--- config.mk ---
export PLATFORM = asap7
export DESIGN_NAME = soc_spi_sram_resp
export DESIGN_NICKNAME = d
export VERILOG_FILES = /design/src/rtl/soc_spi_sram_pkg.sv /design/src/rtl/soc_spi_bit_engine.sv /design/src/rtl/soc_spi_sram_resp.sv
export SDC_FILE = /design/constraint.sdc
export NUM_CORES = 1
export LEC_CHECK = 0
export ABC_CLOCK_PERIOD_IN_PS = 489
export BUFFER_PORTS_ARGS = -buffer_cell BUFx4_ASAP7_75t_R
export CAP_MARGIN = 0
export CORE_MARGIN = 3
export CORE_UTILIZATION = 35
export CORNER = WC
export DETAILED_ROUTE_END_ITERATION = 10
export PLACE_DENSITY = 0.52
export SLEW_MARGIN = 5
export SYNTH_ARGS = -nofsm -noshare
export SYNTH_HDL_FRONTEND = slang
export SYNTH_SLANG_ARGS = --single-unit
--- constraint.sdc ---
# times in ps, capacitances in fF
create_clock -name clk -period 489 [get_ports clk]
set_clock_uncertainty 10 [all_clocks]
set_input_delay 73.35 -clock clk [delete_from_list [all_inputs] [get_ports clk]]
set_output_delay 73.35 -clock clk [all_outputs]
set_load 5 [all_outputs]
--- src/rtl/soc_spi_sram_pkg.sv ---
// Shared constants, FSM state type and byte-mask helpers for the SPI SRAM responder.
package soc_spi_sram_pkg;

  localparam logic [7:0] SPI_CMD_READ   = 8'h03;
  localparam logic [7:0] SPI_CMD_WRITE  = 8'h02;
  localparam int         MAX_FRAME_BITS = 64;
  localparam int         BIT_CNT_W      = 7;

  typedef enum logic [2:0] {
    ST_IDLE,
    ST_SHIFT,
    ST_CSHI,
    ST_ACK,
    ST_GAP
  } sram_state_e;

  function automatic logic [1:0] mask_first(input logic [3:0] mask);
    if (mask[0])      return 2'd0;
    else if (mask[1]) return 2'd1;
    else if (mask[2]) return 2'd2;
    else              return 2'd3;
  endfunction

  function automatic logic [1:0] mask_last(input logic [3:0] mask);
    if (mask[3])      return 2'd3;
    else if (mask[2]) return 2'd2;
    else if (mask[1]) return 2'd1;
    else              return 2'd0;
  endfunction

  function automatic logic [31:0] bswap32(input logic [31:0] w);
    return {w[7:0], w[15:8], w[23:16], w[31:24]};
  endfunction

endpackage

--- src/rtl/soc_spi_bit_engine.sv ---
// SPI mode-0 bit engine: shifts an MSB-aligned frame out on MOSI and collects
// the last 32 MISO bits; chip select is held low exactly while busy.
module soc_spi_bit_engine
  import soc_spi_sram_pkg::*;
#(
  parameter int CLK_DIV = 2
) (
  input  logic                      clk,
  input  logic                      rst_n,
  input  logic                      start,
  input  logic [MAX_FRAME_BITS-1:0] frame,
  input  logic [BIT_CNT_W-1:0]      nbits,
  output logic                      done,
  output logic [31:0]               rx_word,
  output logic                      spi_sck,
  output logic                      spi_cs_n,
  output logic                      spi_mosi,
  input  logic                      spi_miso
);

  localparam int              DIV_W    = $clog2(CLK_DIV) + 1;
  localparam logic [DIV_W-1:0] DIV_LOAD = DIV_W'(CLK_DIV - 1);

  logic                      busy;
  logic [DIV_W-1:0]          div_cnt;
  logic [BIT_CNT_W-1:0]      bit_cnt;
  logic [MAX_FRAME_BITS-1:0] tx_sr;
  logic                      half_end;

  assign half_end = busy && (div_cnt == '0);
  // done marks the final clk cycle of the final bit, while SCK is still high
  assign done     = half_end && spi_sck && (bit_cnt == BIT_CNT_W'(1));
  assign spi_cs_n = ~busy;
  assign spi_mosi = tx_sr[MAX_FRAME_BITS-1];

  always_ff @(posedge clk or negedge rst_n) begin
    if (!rst_n) begin
      busy    <= 1'b0;
      spi_sck <= 1'b0;
      div_cnt <= '0;
      bit_cnt <= '0;
      tx_sr   <= '0;
      rx_word <= '0;
    end else if (start && !busy) begin
      busy    <= 1'b1;
      spi_sck <= 1'b0;
      div_cnt <= DIV_LOAD;
      bit_cnt <= nbits;
      tx_sr   <= frame;
    end else if (busy) begin
      if (div_cnt != '0) begin
        div_cnt <= div_cnt - 1'b1;
      end else begin
        div_cnt <= DIV_LOAD;
        if (!spi_sck) begin
          spi_sck <= 1'b1;
          rx_word <= {rx_word[30:0], spi_miso};
        end else begin
          // falling edge: next bit appears on MOSI; frame tail is zero so MOSI idles low
          spi_sck <= 1'b0;
          tx_sr   <= {tx_sr[MAX_FRAME_BITS-2:0], 1'b0};
          bit_cnt <= bit_cnt - 1'b1;
          if (bit_cnt == BIT_CNT_W'(1)) busy <= 1'b0;
        end
      end
    end
  end

endmodule

--- src/rtl/soc_spi_sram_resp.sv ---
// SoC SRAM bus responder: turns each bus request into one serial-SRAM SPI
// transaction and returns a one-cycle ack plus read data.
//
// state  | meaning
// IDLE   | wait for sram_cs, latch request, launch frame
// SHIFT  | bit engine clocking the frame, cs_n low
// CSHI   | one cycle cs_n high, read data captured
// ACK    | sram_ack pulse
// GAP    | request ignored while initiator drops cyc
module soc_spi_sram_resp
  import soc_spi_sram_pkg::*;
#(
  parameter int CLK_DIV = 2,
  parameter int ADDR_W  = 24
) (
  input  logic        clk,
  input  logic        i_rst_n,
  input  logic [31:0] sram_addr,
  input  logic [31:0] sram_data_write,
  input  logic        sram_we,
  input  logic        sram_cs,
  input  logic [3:0]  sram_wmask,
  output logic [31:0] sram_data_read,
  output logic        sram_ack,
  output logic        spi_sck,
  output logic        spi_cs_n,
  output logic        spi_mosi,
  input  logic        spi_miso
);

  sram_state_e               state_q, state_d;
  logic                      we_q;
  logic                      eng_start, eng_done, load_rdata;
  logic [31:0]               rx_word;
  logic [1:0]                first_byte, last_byte;
  logic [2:0]                nbytes;
  logic [ADDR_W-1:0]         byte_base, wr_addr;
  logic [31:0]               wr_data;
  logic [MAX_FRAME_BITS-1:0] frame;
  logic [BIT_CNT_W-1:0]      nbits;
  logic                      wr_empty;
  logic                      unused_addr_bits;

  assign unused_addr_bits = ^sram_addr[31:ADDR_W-2];

  assign first_byte = mask_first(sram_wmask);
  assign last_byte  = mask_last(sram_wmask);
  assign nbytes     = 3'(last_byte) - 3'(first_byte) + 3'd1;
  assign byte_base  = {sram_addr[ADDR_W-3:0], 2'b00};
  assign wr_addr    = byte_base | ADDR_W'(first_byte);
  // bytes from first_byte upward, lowest byte transmitted first
  assign wr_data    = bswap32(sram_data_write >> {first_byte, 3'b000});
  assign frame      = sram_we ? {SPI_CMD_WRITE, wr_addr, wr_data}
                              : {SPI_CMD_READ, byte_base, 32'h0};
  assign nbits      = sram_we ? (BIT_CNT_W'(32) + BIT_CNT_W'({nbytes, 3'b000}))
                              : BIT_CNT_W'(MAX_FRAME_BITS);
  assign wr_empty   = sram_we && (sram_wmask == 4'b0000);

  always_ff @(posedge clk or negedge i_rst_n) begin
    if (!i_rst_n) state_q <= ST_IDLE;
    else          state_q <= state_d;
  end

  always_comb begin
    state_d = state_q;
    case (state_q)
      ST_IDLE:  if (sram_cs) state_d = wr_empty ? ST_ACK : ST_SHIFT;
      ST_SHIFT: if (eng_done) state_d = ST_CSHI;
      ST_CSHI:  state_d = ST_ACK;
      ST_ACK:   state_d = ST_GAP;
      ST_GAP:   state_d = ST_IDLE;
      default:  state_d = ST_IDLE;
    endcase
  end

  always_comb begin
    eng_start  = (state_q == ST_IDLE) && sram_cs && !wr_empty;
    sram_ack   = (state_q == ST_ACK);
    load_rdata = (state_q == ST_CSHI) && !we_q;
  end

  always_ff @(posedge clk or negedge i_rst_n) begin
    if (!i_rst_n) begin
      we_q           <= 1'b0;
      sram_data_read <= '0;
    end else begin
      if ((state_q == ST_IDLE) && sram_cs) we_q <= sram_we;
      // first received byte lands in [7:0]
      if (load_rdata) sram_data_read <= bswap32(rx_word);
    end
  end

  soc_spi_bit_engine #(.CLK_DIV(CLK_DIV)) u_bit_engine (
    .clk      (clk),
    .rst_n    (i_rst_n),
    .start    (eng_start),
    .frame    (frame),
    .nbits    (nbits),
    .done     (eng_done),
    .rx_word  (rx_word),
    .spi_sck  (spi_sck),
    .spi_cs_n (spi_cs_n),
    .spi_mosi (spi_mosi),
    .spi_miso (spi_miso)
  );

endmodule

==> impl_metrics.tcl, run 1 <==
set metrics [dict create \
    crit_required_ps 406 \
    switchingPower_uw 148 \
    ys_seq_elements 143 \
    nets 1016 \
    clk_pin_slew_ps 23 \
    yosysWarnings 1 \
    p_per_area_nw_per_um2 3900 \
    cp_slowest_cell "DFFASRHQNx1" \
    worst_path_largest_cell_delay_ps 97 \
    cp-end-kind "output pin" \
    die_h_um 23.2 \
    coreArea_sq_um 287 \
    synth_top_area_frac 0.524 \
    p_seq_frac 0.366 \
    clock_sinks 143 \
    stdcell_area_sq_um 130 \
    antenna_cells 0 \
    cp_cell_sequence "BUFx2 > INVx1 > AND3x1 > BUFx4" \
    clockRootBuffer "BUFx4" \
    avgSynthCellArea_sq_um 0.153 \
    dpl_worst_slack_ps 51.6 \
    netlist.top_cell.by_area "DFFASRHQNx1" \
    hold_viol 0 \
    layout_setup_ws_ps 24.5 \
    port_buffers 98 \
    crit_start "state_q[0]$_DFFE_PN0P_" \
    synth-adder-area-share 0 \
    clkLatencyLatePin_ps 126 \
    die_w_um 23.2 \
    maxCapViolCount 0 \
    relSlewSlack 0.396 \
    postCtsSetupRepairBufs 0 \
    drc 0 \
    rr_startpoint "state_q[1]$_DFFE_PN0P_" \
    wl_per_cell_um 2.14 \
    detailed_place.area_sq_um 122 \
    ys_seq_area_frac 0.524 \
    gp_congestion 0.534 \
    synth_flop_cell "DFFASRHQNx1" \
    pwr-share-clk 0.503 \
    synth_area_leaders "DFFASRHQNx1, AO21x1, NAND2x1" \
    crit_fanout 6 \
    whs_path_depth 3 \
    drtIter0Drc 148 \
    vias_per_cell 6.65 \
    async_flop_share 1.00 \
    hold_end "u_bit_engine.tx_sr[45]$_DFFE_PN0P_" \
    worstMarginPinSlew_ps 193 \
    critical_path_class "register to output pin" \
    postRouteAntennaNets 0 \
    clockBufferDepth 2 \
    dieArea_sq_um 538 \
    hp-start "sram_addr[11]" \
    start_util 0.360 \
    critPathArrivalTime_ps 381 \
    synth_cells 675 \
    nFillCells 1433 \
    post-route-period-util 0.950 \
    syn_area_sq_um 104 \
    setup_tns_ps 0 \
    routed_wl_um 2310 \
    power_frac_comb 0.131 \
    grt_pass1_vias 6726 \
    period_needed_ps 464 \
    switching_share 0.294 \
    ir_drop_mv 1.58 \
    crit_path_start_kind "register" \
    grt_usage 0.0525 \
    r2r_cells 6 \
    cts_max_level 4 \
    r2r_slack_ps 45 \
    io_pins 109 \
    dp_hpwl_um 1710 \
    synth_xor_xnor_area_share 0.00620 \
    dr.pass1.iters 4 \
    holdWs_ps 6.18 \
    fin_util 0.451 \
    synth_comb_area_leader "compound AO/OA/AOI/OAI gates" \
    grt_pass1_wl_um 3640 \
    cts_tree "built" \
    syn2layout_area_growth_pct 25.2 \
    cts-buffers-inserted 17 \
    synth_compound_area_frac 0.267 \
    yosys.cell_types.count 34 \
    grt_max_degree 70 \
    finalSetupViolCount 0 \
    fmax_mhz 2150 \
    p_int_uw 355 \
    drive_above_1_share 0.329 \
    vias 7179 \
    rows 62 \
    r2r_end "u_bit_engine.tx_sr[19]$_DFFE_PN0P_" \
    slew_viol_final 0 \
    hold_path_class "input pin to register" \
    grt-ovfl-total 0 \
    p_leak_uw 1.57 \
    rsz0062_at_grt "false" \
    synth-simple-area-share 0.130 \
    status "finished clean" \
]
flip-flops by register name, indices dropped and copies added (netlist names):
register / flops
u_bit_engine.rx_word: 32
u_bit_engine.bit_cnt: 7
u_bit_engine.div_cnt: 2
sram_data_read: 32
u_bit_engine.busy: 1
u_bit_engine.spi_sck: 1
state_q: 3
we_q: 1
u_bit_engine.tx_sr: 64
through the flow:
step,power [uW],cells
2_1_floorplan,224,817
3_3_place_gp,251,1018
3_5_place_dp,252,1018
4_1_cts,509,1067
5_1_grt,523,1080
6_report,505,1080
layout make-up:
type                            count  area, sq um  area share
Multi-Input combinational cell    399         41.7       0.322
Timing Repair Buffer              156         15.1       0.117
Clock inverter                     10        0.948     0.00731
Inverter                           83         3.65      0.0281
Clock buffer                       22         4.10      0.0316
Sequential cell                   143         54.2       0.418
Tie cell                          143         6.25      0.0483
Tap cell                          124         3.62      0.0279
kinds of logic (layout without fill, tap and decap cells):
group	count (synthesis)	count (layout)
compound gates	248	248
simple gates	147	147
flops	143	143
buf+inv	132	271
xor+xnor	4	4
other cells	1	143
layer usage:
| layer | wire (um) | GRT usage |
|---|---|---|
| M5 | 84 | 0.0162 |
| M6 | 0 | 0 |
| M3 | 1060 | 0.0979 |
| M7 | 0 | 0 |
| M4 | 254 | 0.0286 |
| M2 | 910 | 0.115 |
cells in the mapped netlist (2+ instances only):
master	n
BUFx3	7
AO22x1	28
OR3x1	7
AND3x1	7
NAND2x1	59
DFFASRHQNx1	143
AND4x1	9
INVx1	82
AOI21x1	34
AO21x1	74
BUFx2	40
AOI22x1	15
NOR2x1	7
AND2x2	51
OAI22x1	8
OA21x2	47
AO221x1	11
XNOR2x2	3
OA211x2	17
AO32x1	11
OR2x2	2
critical path, delay by kind of cell (launching register included):
| kind | cells | cell delay (ps) |
|---|---|---|
| flip-flops | 1 | 97 |
| AND/OR/NAND/NOR | 1 | 39 |
| buffers and inverters | 3 | 120 |
worst max path at each step:
stage                                                     end  slack, ps  cells past startpoint
after floorplan           u_bit_engine.bit_cnt[6]$_DFFE_PN0P_         22                      7
after global placement     u_bit_engine.tx_sr[17]$_DFFE_PN0P_         55                      7
after detailed placement   u_bit_engine.tx_sr[18]$_DFFE_PN0P_         52                      6
after CTS                                            sram_ack         20                      4
after global routing                                 sram_ack          6                      4
final                                                sram_ack         25                      4
repair_timing:
item	4_1_cts	5_1_grt
hold buffers	17	13
endpoints found under the setup margin	0	0
hold endpoints to repair	83	13
power by group through the flow:
stage | combinational, uW | sequential (uW) | clock (uW)
final | 66.2 | 185 | 254
after global routing | 70.4 | 185 | 268
after CTS | 65.2 | 185 | 259
after detailed placement | 62.7 | 189 | 0
after global placement | 62.2 | 189 | 0
after floorplan | 34.5 | 189 | 0
layout by cell type, fill, tap and decap left out, types with 7 or more instances in the layout:
cell type / count
BUFx3: 11
BUFx4: 98
AO221x1: 11
AO22x1: 28
NOR2x1: 7
INVx1: 82
OAI22x1: 8
AO21x1: 74
DFFASRHQNx1: 143
AO32x1: 11
OA21x2: 47
OA211x2: 17
BUFx6f: 8
BUFx10: 18
OR3x1: 7
AND2x2: 51
AND3x1: 7
NAND2x1: 59
AOI22x1: 15
AOI21x1: 34
AND4x1: 9
TIEHIx1: 143
BUFx2: 39
Power figures use the tool's default switching activity.
==> run 2, diff against run 1 <==
Settings changed: ABC_CLOCK_PERIOD_IN_PS 489 to 500, CORE_UTILIZATION 35 to 30, PLACE_DENSITY 0.52 to 0.46.
Clock period 489 ps to 500 ps, I/O delays scaled along.
==> impl_metrics.tcl, run 2 (synthesis results as in run 1) <==
set metrics [dict create \
    maxCapViolCount 0 \
    rsz0062_at_grt "false" \
    gp_congestion 0.536 \
    drc 0 \
    p_per_area_nw_per_um2 3950 \
    relSlewSlack 0.414 \
    drtIter0Drc 113 \
    p_int_uw 360 \
    reg.largest.list "u_bit_engine.tx_sr: 64 flops, sram_data_read: 32 flops, u_bit_engine.rx_word: 32 flops" \
    critPathArrivalTime_ps 384 \
    power_frac_comb 0.124 \
    hold_end "u_bit_engine.tx_sr[45]$_DFFE_PN0P_" \
    crit_path_start_kind "register" \
    port_buffers 98 \
    rows 67 \
    grt_max_degree 60 \
    rr_startpoint "u_bit_engine.busy$_DFF_PN0_" \
    cts_max_level 4 \
    hold_viol 0 \
    nFillCells 1711 \
    r2r_slack_ps 37 \
    io_pins 109 \
    pwr-share-clk 0.521 \
    clockRootBuffer "BUFx4" \
    switching_share 0.290 \
    r2r_end "u_bit_engine.tx_sr[54]$_DFFE_PN0P_" \
    detailed_place.area_sq_um 122 \
    post-route-period-util 0.939 \
    ir_drop_mv 2.18 \
    routed_wl_um 2390 \
    grt_usage 0.0476 \
    clkLatencyLatePin_ps 124 \
    switchingPower_uw 148 \
    setup_tns_ps 0 \
    dieArea_sq_um 604 \
    clockBufferDepth 2 \
    dp_hpwl_um 1720 \
    stdcell_area_sq_um 129 \
    hp-start "sram_addr[11]" \
    clock_sinks 143 \
    status "finished clean" \
    fmax_mhz 2130 \
    postRouteAntennaNets 0 \
    antenna_cells 0 \
    whs_path_depth 3 \
    clk_pin_slew_ps 23 \
    largest_reg_flops 64 \
    grt-ovfl-total 0 \
    cp-end-kind "output pin" \
    finalSetupViolCount 0 \
    start_util 0.309 \
    hold_path_class "input pin to register" \
    cts_tree "built" \
    cts-buffers-inserted 17 \
    postCtsHoldBufs 14 \
    dr.pass1.iters 4 \
    vias_per_cell 6.64 \
    worstMarginPinSlew_ps 188 \
    syn2layout_area_growth_pct 24.6 \
    final_cell_mix "DFFASRHQNx1, TIEHIx1, BUFx4, INVx1, AO21x1" \
    grt_pass1_wl_um 3690 \
    crit_required_ps 415 \
    critical_path_class "register to output pin" \
    slew_viol_final 0 \
    vias 7129 \
    wl_per_cell_um 2.23 \
    period_needed_ps 469 \
    regMostFlops "u_bit_engine.tx_sr" \
    postCtsSetupRepairBufs 0 \
    die_h_um 24.6 \
    crit_fanout 6 \
    p_leak_uw 1.55 \
    r2r_cells 6 \
    drive_above_1_share 0.318 \
    p_seq_frac 0.355 \
    grt_pass1_vias 6373 \
    coreArea_sq_um 335 \
    nets 1000 \
    die_w_um 24.6 \
]
==> run 2: cell count changes in the layout (fill, tap and decap cells not counted), sizes merged <==
cell / previous run / this run
INV: 93 / 92
BUF: 178 / 163
==> run 2: critical path, cell delays in order (launching register included) <==
cell,delay (ps)
DFFASRHQNx1,99
BUFx2,51
INVx1,26
AND3x1,39
BUFx4,43
==> run 2: layer usage <==
metal  part of all wire  GRT usage  wire length [um]
M2                 0.43      0.108              1020
M3                 0.44     0.0841              1050
M4                0.099     0.0272               238
M5                0.034     0.0150                81
M6                    0          0                 0
M7                    0          0                 0
==> run 2: power by group through the flow <==
stage / logic [uW] / clock network [uW] / registers [uW]
after floorplan: 33.8 / 0 / 185
after global placement: 61.6 / 0 / 185
after detailed placement: 61.6 / 0 / 185
after CTS: 63.5 / 271 / 181
after global routing: 67.6 / 279 / 181
final: 63.3 / 265 / 181
==> run 2: how the worst max path moves through the flow <==
| stage | startpoint | cells after the start | slack (ps) | end |
|---|---|---|---|---|
| 3_3_place_gp | u_bit_engine.busy$_DFF_PN0_ | 6 | 38 | u_bit_engine.bit_cnt[4]$_DFFE_PN0P_ |
| 6_report | state_q[0]$_DFFE_PN0P_ | 4 | 31 | sram_ack |
| 3_5_place_dp | u_bit_engine.busy$_DFF_PN0_ | 6 | 35 | u_bit_engine.tx_sr[54]$_DFFE_PN0P_ |
| 2_1_floorplan | u_bit_engine.busy$_DFF_PN0_ | 7 | 33 | u_bit_engine.bit_cnt[6]$_DFFE_PN0P_ |
| 5_1_grt | state_q[0]$_DFFE_PN0P_ | 4 | 9 | sram_ack |
| 4_1_cts | state_q[0]$_DFFE_PN0P_ | 4 | 22 | sram_ack |
==> run 2: final cells by class <==
class                      count  area, sq um  share of cell area
timing repair buffer         140         13.8               0.107
clock inverter                 9        0.846             0.00656
sequential                   143         54.2               0.420
clock buffer                  23         4.53              0.0352
inverter                      83         3.65              0.0283
tap                          134         3.91              0.0303
tie                          143         6.25              0.0485
multi-input combinational    399         41.7               0.323
==> run 2: per-stage QoR <==
step | hold WS, ps | utilization | power, uW | setup WS (ps) | instances
after floorplan | 36.8 | - | 219 | 33.5 | 817
after global placement | 73.2 | 0.364 | 247 | 37.7 | 1024
after detailed placement | 73.3 | 0.364 | 247 | 35.0 | 1024
after CTS | 1.19 | 0.384 | 515 | 22.0 | 1070
after global routing | 0.0262 | 0.385 | 527 | 8.94 | 1074
final | 6.91 | 0.385 | 509 | 30.6 | 1074
==> run 3, diff against run 2 <==
Settings changed: ABC_CLOCK_PERIOD_IN_PS 500 to 520.
Clock period 500 ps to 520 ps, I/O delays scaled along.
==> impl_metrics.tcl, run 3 (synthesis results as in run 1) <==
set metrics [dict create \
    fin_util 0.383 \
    p_per_area_nw_per_um2 3690 \
    crit_required_ps 432 \
    rsz0062_at_grt "false" \
    largest_reg_flops 64 \
    dr.pass1.iters 3 \
    die_w_um 24.6 \
    rows 67 \
    m4WireLength_um 241 \
    worst_path_largest_cell_delay_ps 100 \
    finalSetupViolCount 0 \
    wl_m3_um 1040 \
    cts-buffers-inserted 17 \
    die_h_um 24.6 \
    vias 7032 \
    worstMarginPinSlew_ps 182 \
    gp_congestion 0.536 \
    clockRootBuffer "BUFx4" \
    antenna_cells 0 \
    clk_pin_slew_ps 24 \
    hold_viol 0 \
    relSlewSlack 0.431 \
    drc 0 \
    crit_path_start_kind "register" \
    hold_path_class "input pin to async pin" \
    start_util 0.309 \
    reg.largest.list "u_bit_engine.tx_sr: 64 flops, sram_data_read: 32 flops, u_bit_engine.rx_word: 32 flops" \
    cts_max_level 4 \
    clock_sinks 143 \
    coreArea_sq_um 335 \
    maxCapViolCount 0 \
    critPathBufInv 3 \
    setup_tns_ps 0 \
    r2r_slack_ps 56 \
    nets 1000 \
    period_needed_ps 473 \
    crit_family "buffers and inverters" \
    grt_usage 0.0471 \
    cts_tree "built" \
    drive_above_1_share 0.318 \
    syn2layout_area_growth_pct 24.1 \
    layout_setup_ws_ps 47.4 \
    routed_wl_um 2360 \
    wl_per_cell_um 2.19 \
    grt_max_degree 51 \
    critical_path_class "register to output pin" \
    crit_fanout 6 \
    cp-end-kind "output pin" \
    power_uw 474 \
    port_buffers 98 \
    grt-ovfl-total 0 \
    io_pins 109 \
    final_cell_mix "DFFASRHQNx1, TIEHIx1, BUFx4, INVx1, AO21x1" \
    grt_pass1_vias 6353 \
    cp_cell_sequence "BUFx2 > INVx1 > AND3x1 > BUFx4" \
    dieArea_sq_um 604 \
    fmax_mhz 2120 \
    drtIter0Drc 122 \
    wl_m2_um 993 \
    ir_drop_mv 1.36 \
    regMostFlops "u_bit_engine.tx_sr" \
    clockBufferDepth 2 \
    slew_viol_final 0 \
    status "finished clean" \
    p_leak_uw 1.54 \
    post-route-period-util 0.909 \
    postCtsSetupRepairBufs 0 \
    clkLatencyLatePin_ps 125 \
    vias_per_cell 6.55 \
    grt_pass1_wl_um 3630 \
    postRouteAntennaNets 0 \
    dpl_worst_slack_ps 54.0 \
    dp_hpwl_um 1710 \
    critPathArrivalTime_ps 385 \
    cp_slowest_cell "DFFASRHQNx1" \
]
## run 3: cell count changes in the layout (fill, tap and decap cells not counted)
cell    change
BUFx10      -2
BUFx8       -1
INVx4       -2
BUFx3       +2
INVx5       +2
INVx3       +3
INVx6       -1
BUFx6f      -1
## run 3: path summary, 6_finish.rpt
kind,start,end,cells past startpoint
max in group asynchronous,i_rst_n,u_bit_engine.rx_word[4]$_DFFE_PN0P_,5
min,i_rst_n,u_bit_engine.rx_word[2]$_DFFE_PN0P_,4
min reg2reg,u_bit_engine.tx_sr[11]$_DFFE_PN0P_,u_bit_engine.tx_sr[11]$_DFFE_PN0P_,1
max reg2reg,u_bit_engine.busy$_DFF_PN0_,u_bit_engine.tx_sr[2]$_DFFE_PN0P_,5
min in group clk,sram_addr[11],u_bit_engine.tx_sr[45]$_DFFE_PN0P_,3
max,state_q[0]$_DFFE_PN0P_,sram_ack,4
## run 3: power breakdown
group | switching (uW) | total, uW | leakage (uW) | internal, uW
registers | 2.84 | 174 | 0.305 | 171
logic | 32.5 | 60.7 | 1.13 | 27.1
clock network | 105 | 239 | 0.0982 | 134
total | 141 | 474 | 1.54 | 331
## run 3: cell type report
cell class	instances	area, sq um
Tap cell	134	3.91
Clock inverter	11	0.977
Fill cell	1745	207
Clock buffer	21	4.02
Sequential cell	143	54.2
Multi-Input combinational cell	399	41.7
Timing Repair Buffer	140	13.8
Inverter	83	3.65
Tie cell	143	6.25
## run 3: worst reg2reg max path: cells and delay by family (launching register included)
family / cells / stage delay [ps]
compound gates: 1 / 29
buf+inv: 2 / 107
simple gates: 2 / 169
flops: 1 / 111
## run 3: what timing repair did
item	4_1_cts	5_1_grt
hold endpoints to repair	78	2
hold buffers	15	2
setup endpoints to repair	0	0
## run 3: per-layer routing
metal / GRT usage / share of wire / vias up
M1: - / - / 2665
M5: 0.0145 / 0.035 / 2
M3: 0.0837 / 0.44 / 282
M7: 0 / 0 / -
M6: 0 / 0 / 0
M2: 0.107 / 0.42 / 4007
M4: 0.0270 / 0.10 / 76
## run 3: metrics by stage
stage | area [sq um] | instances | hold slack [ps]
global placement | 122 | 1025 | 73.1
CTS | 128 | 1072 | 2.62
global route | 128 | 1074 | 0.545
finish | 128 | 1074 | 10.6
floorplan | 110 | 817 | 39.8
detailed placement | 122 | 1025 | 73.9
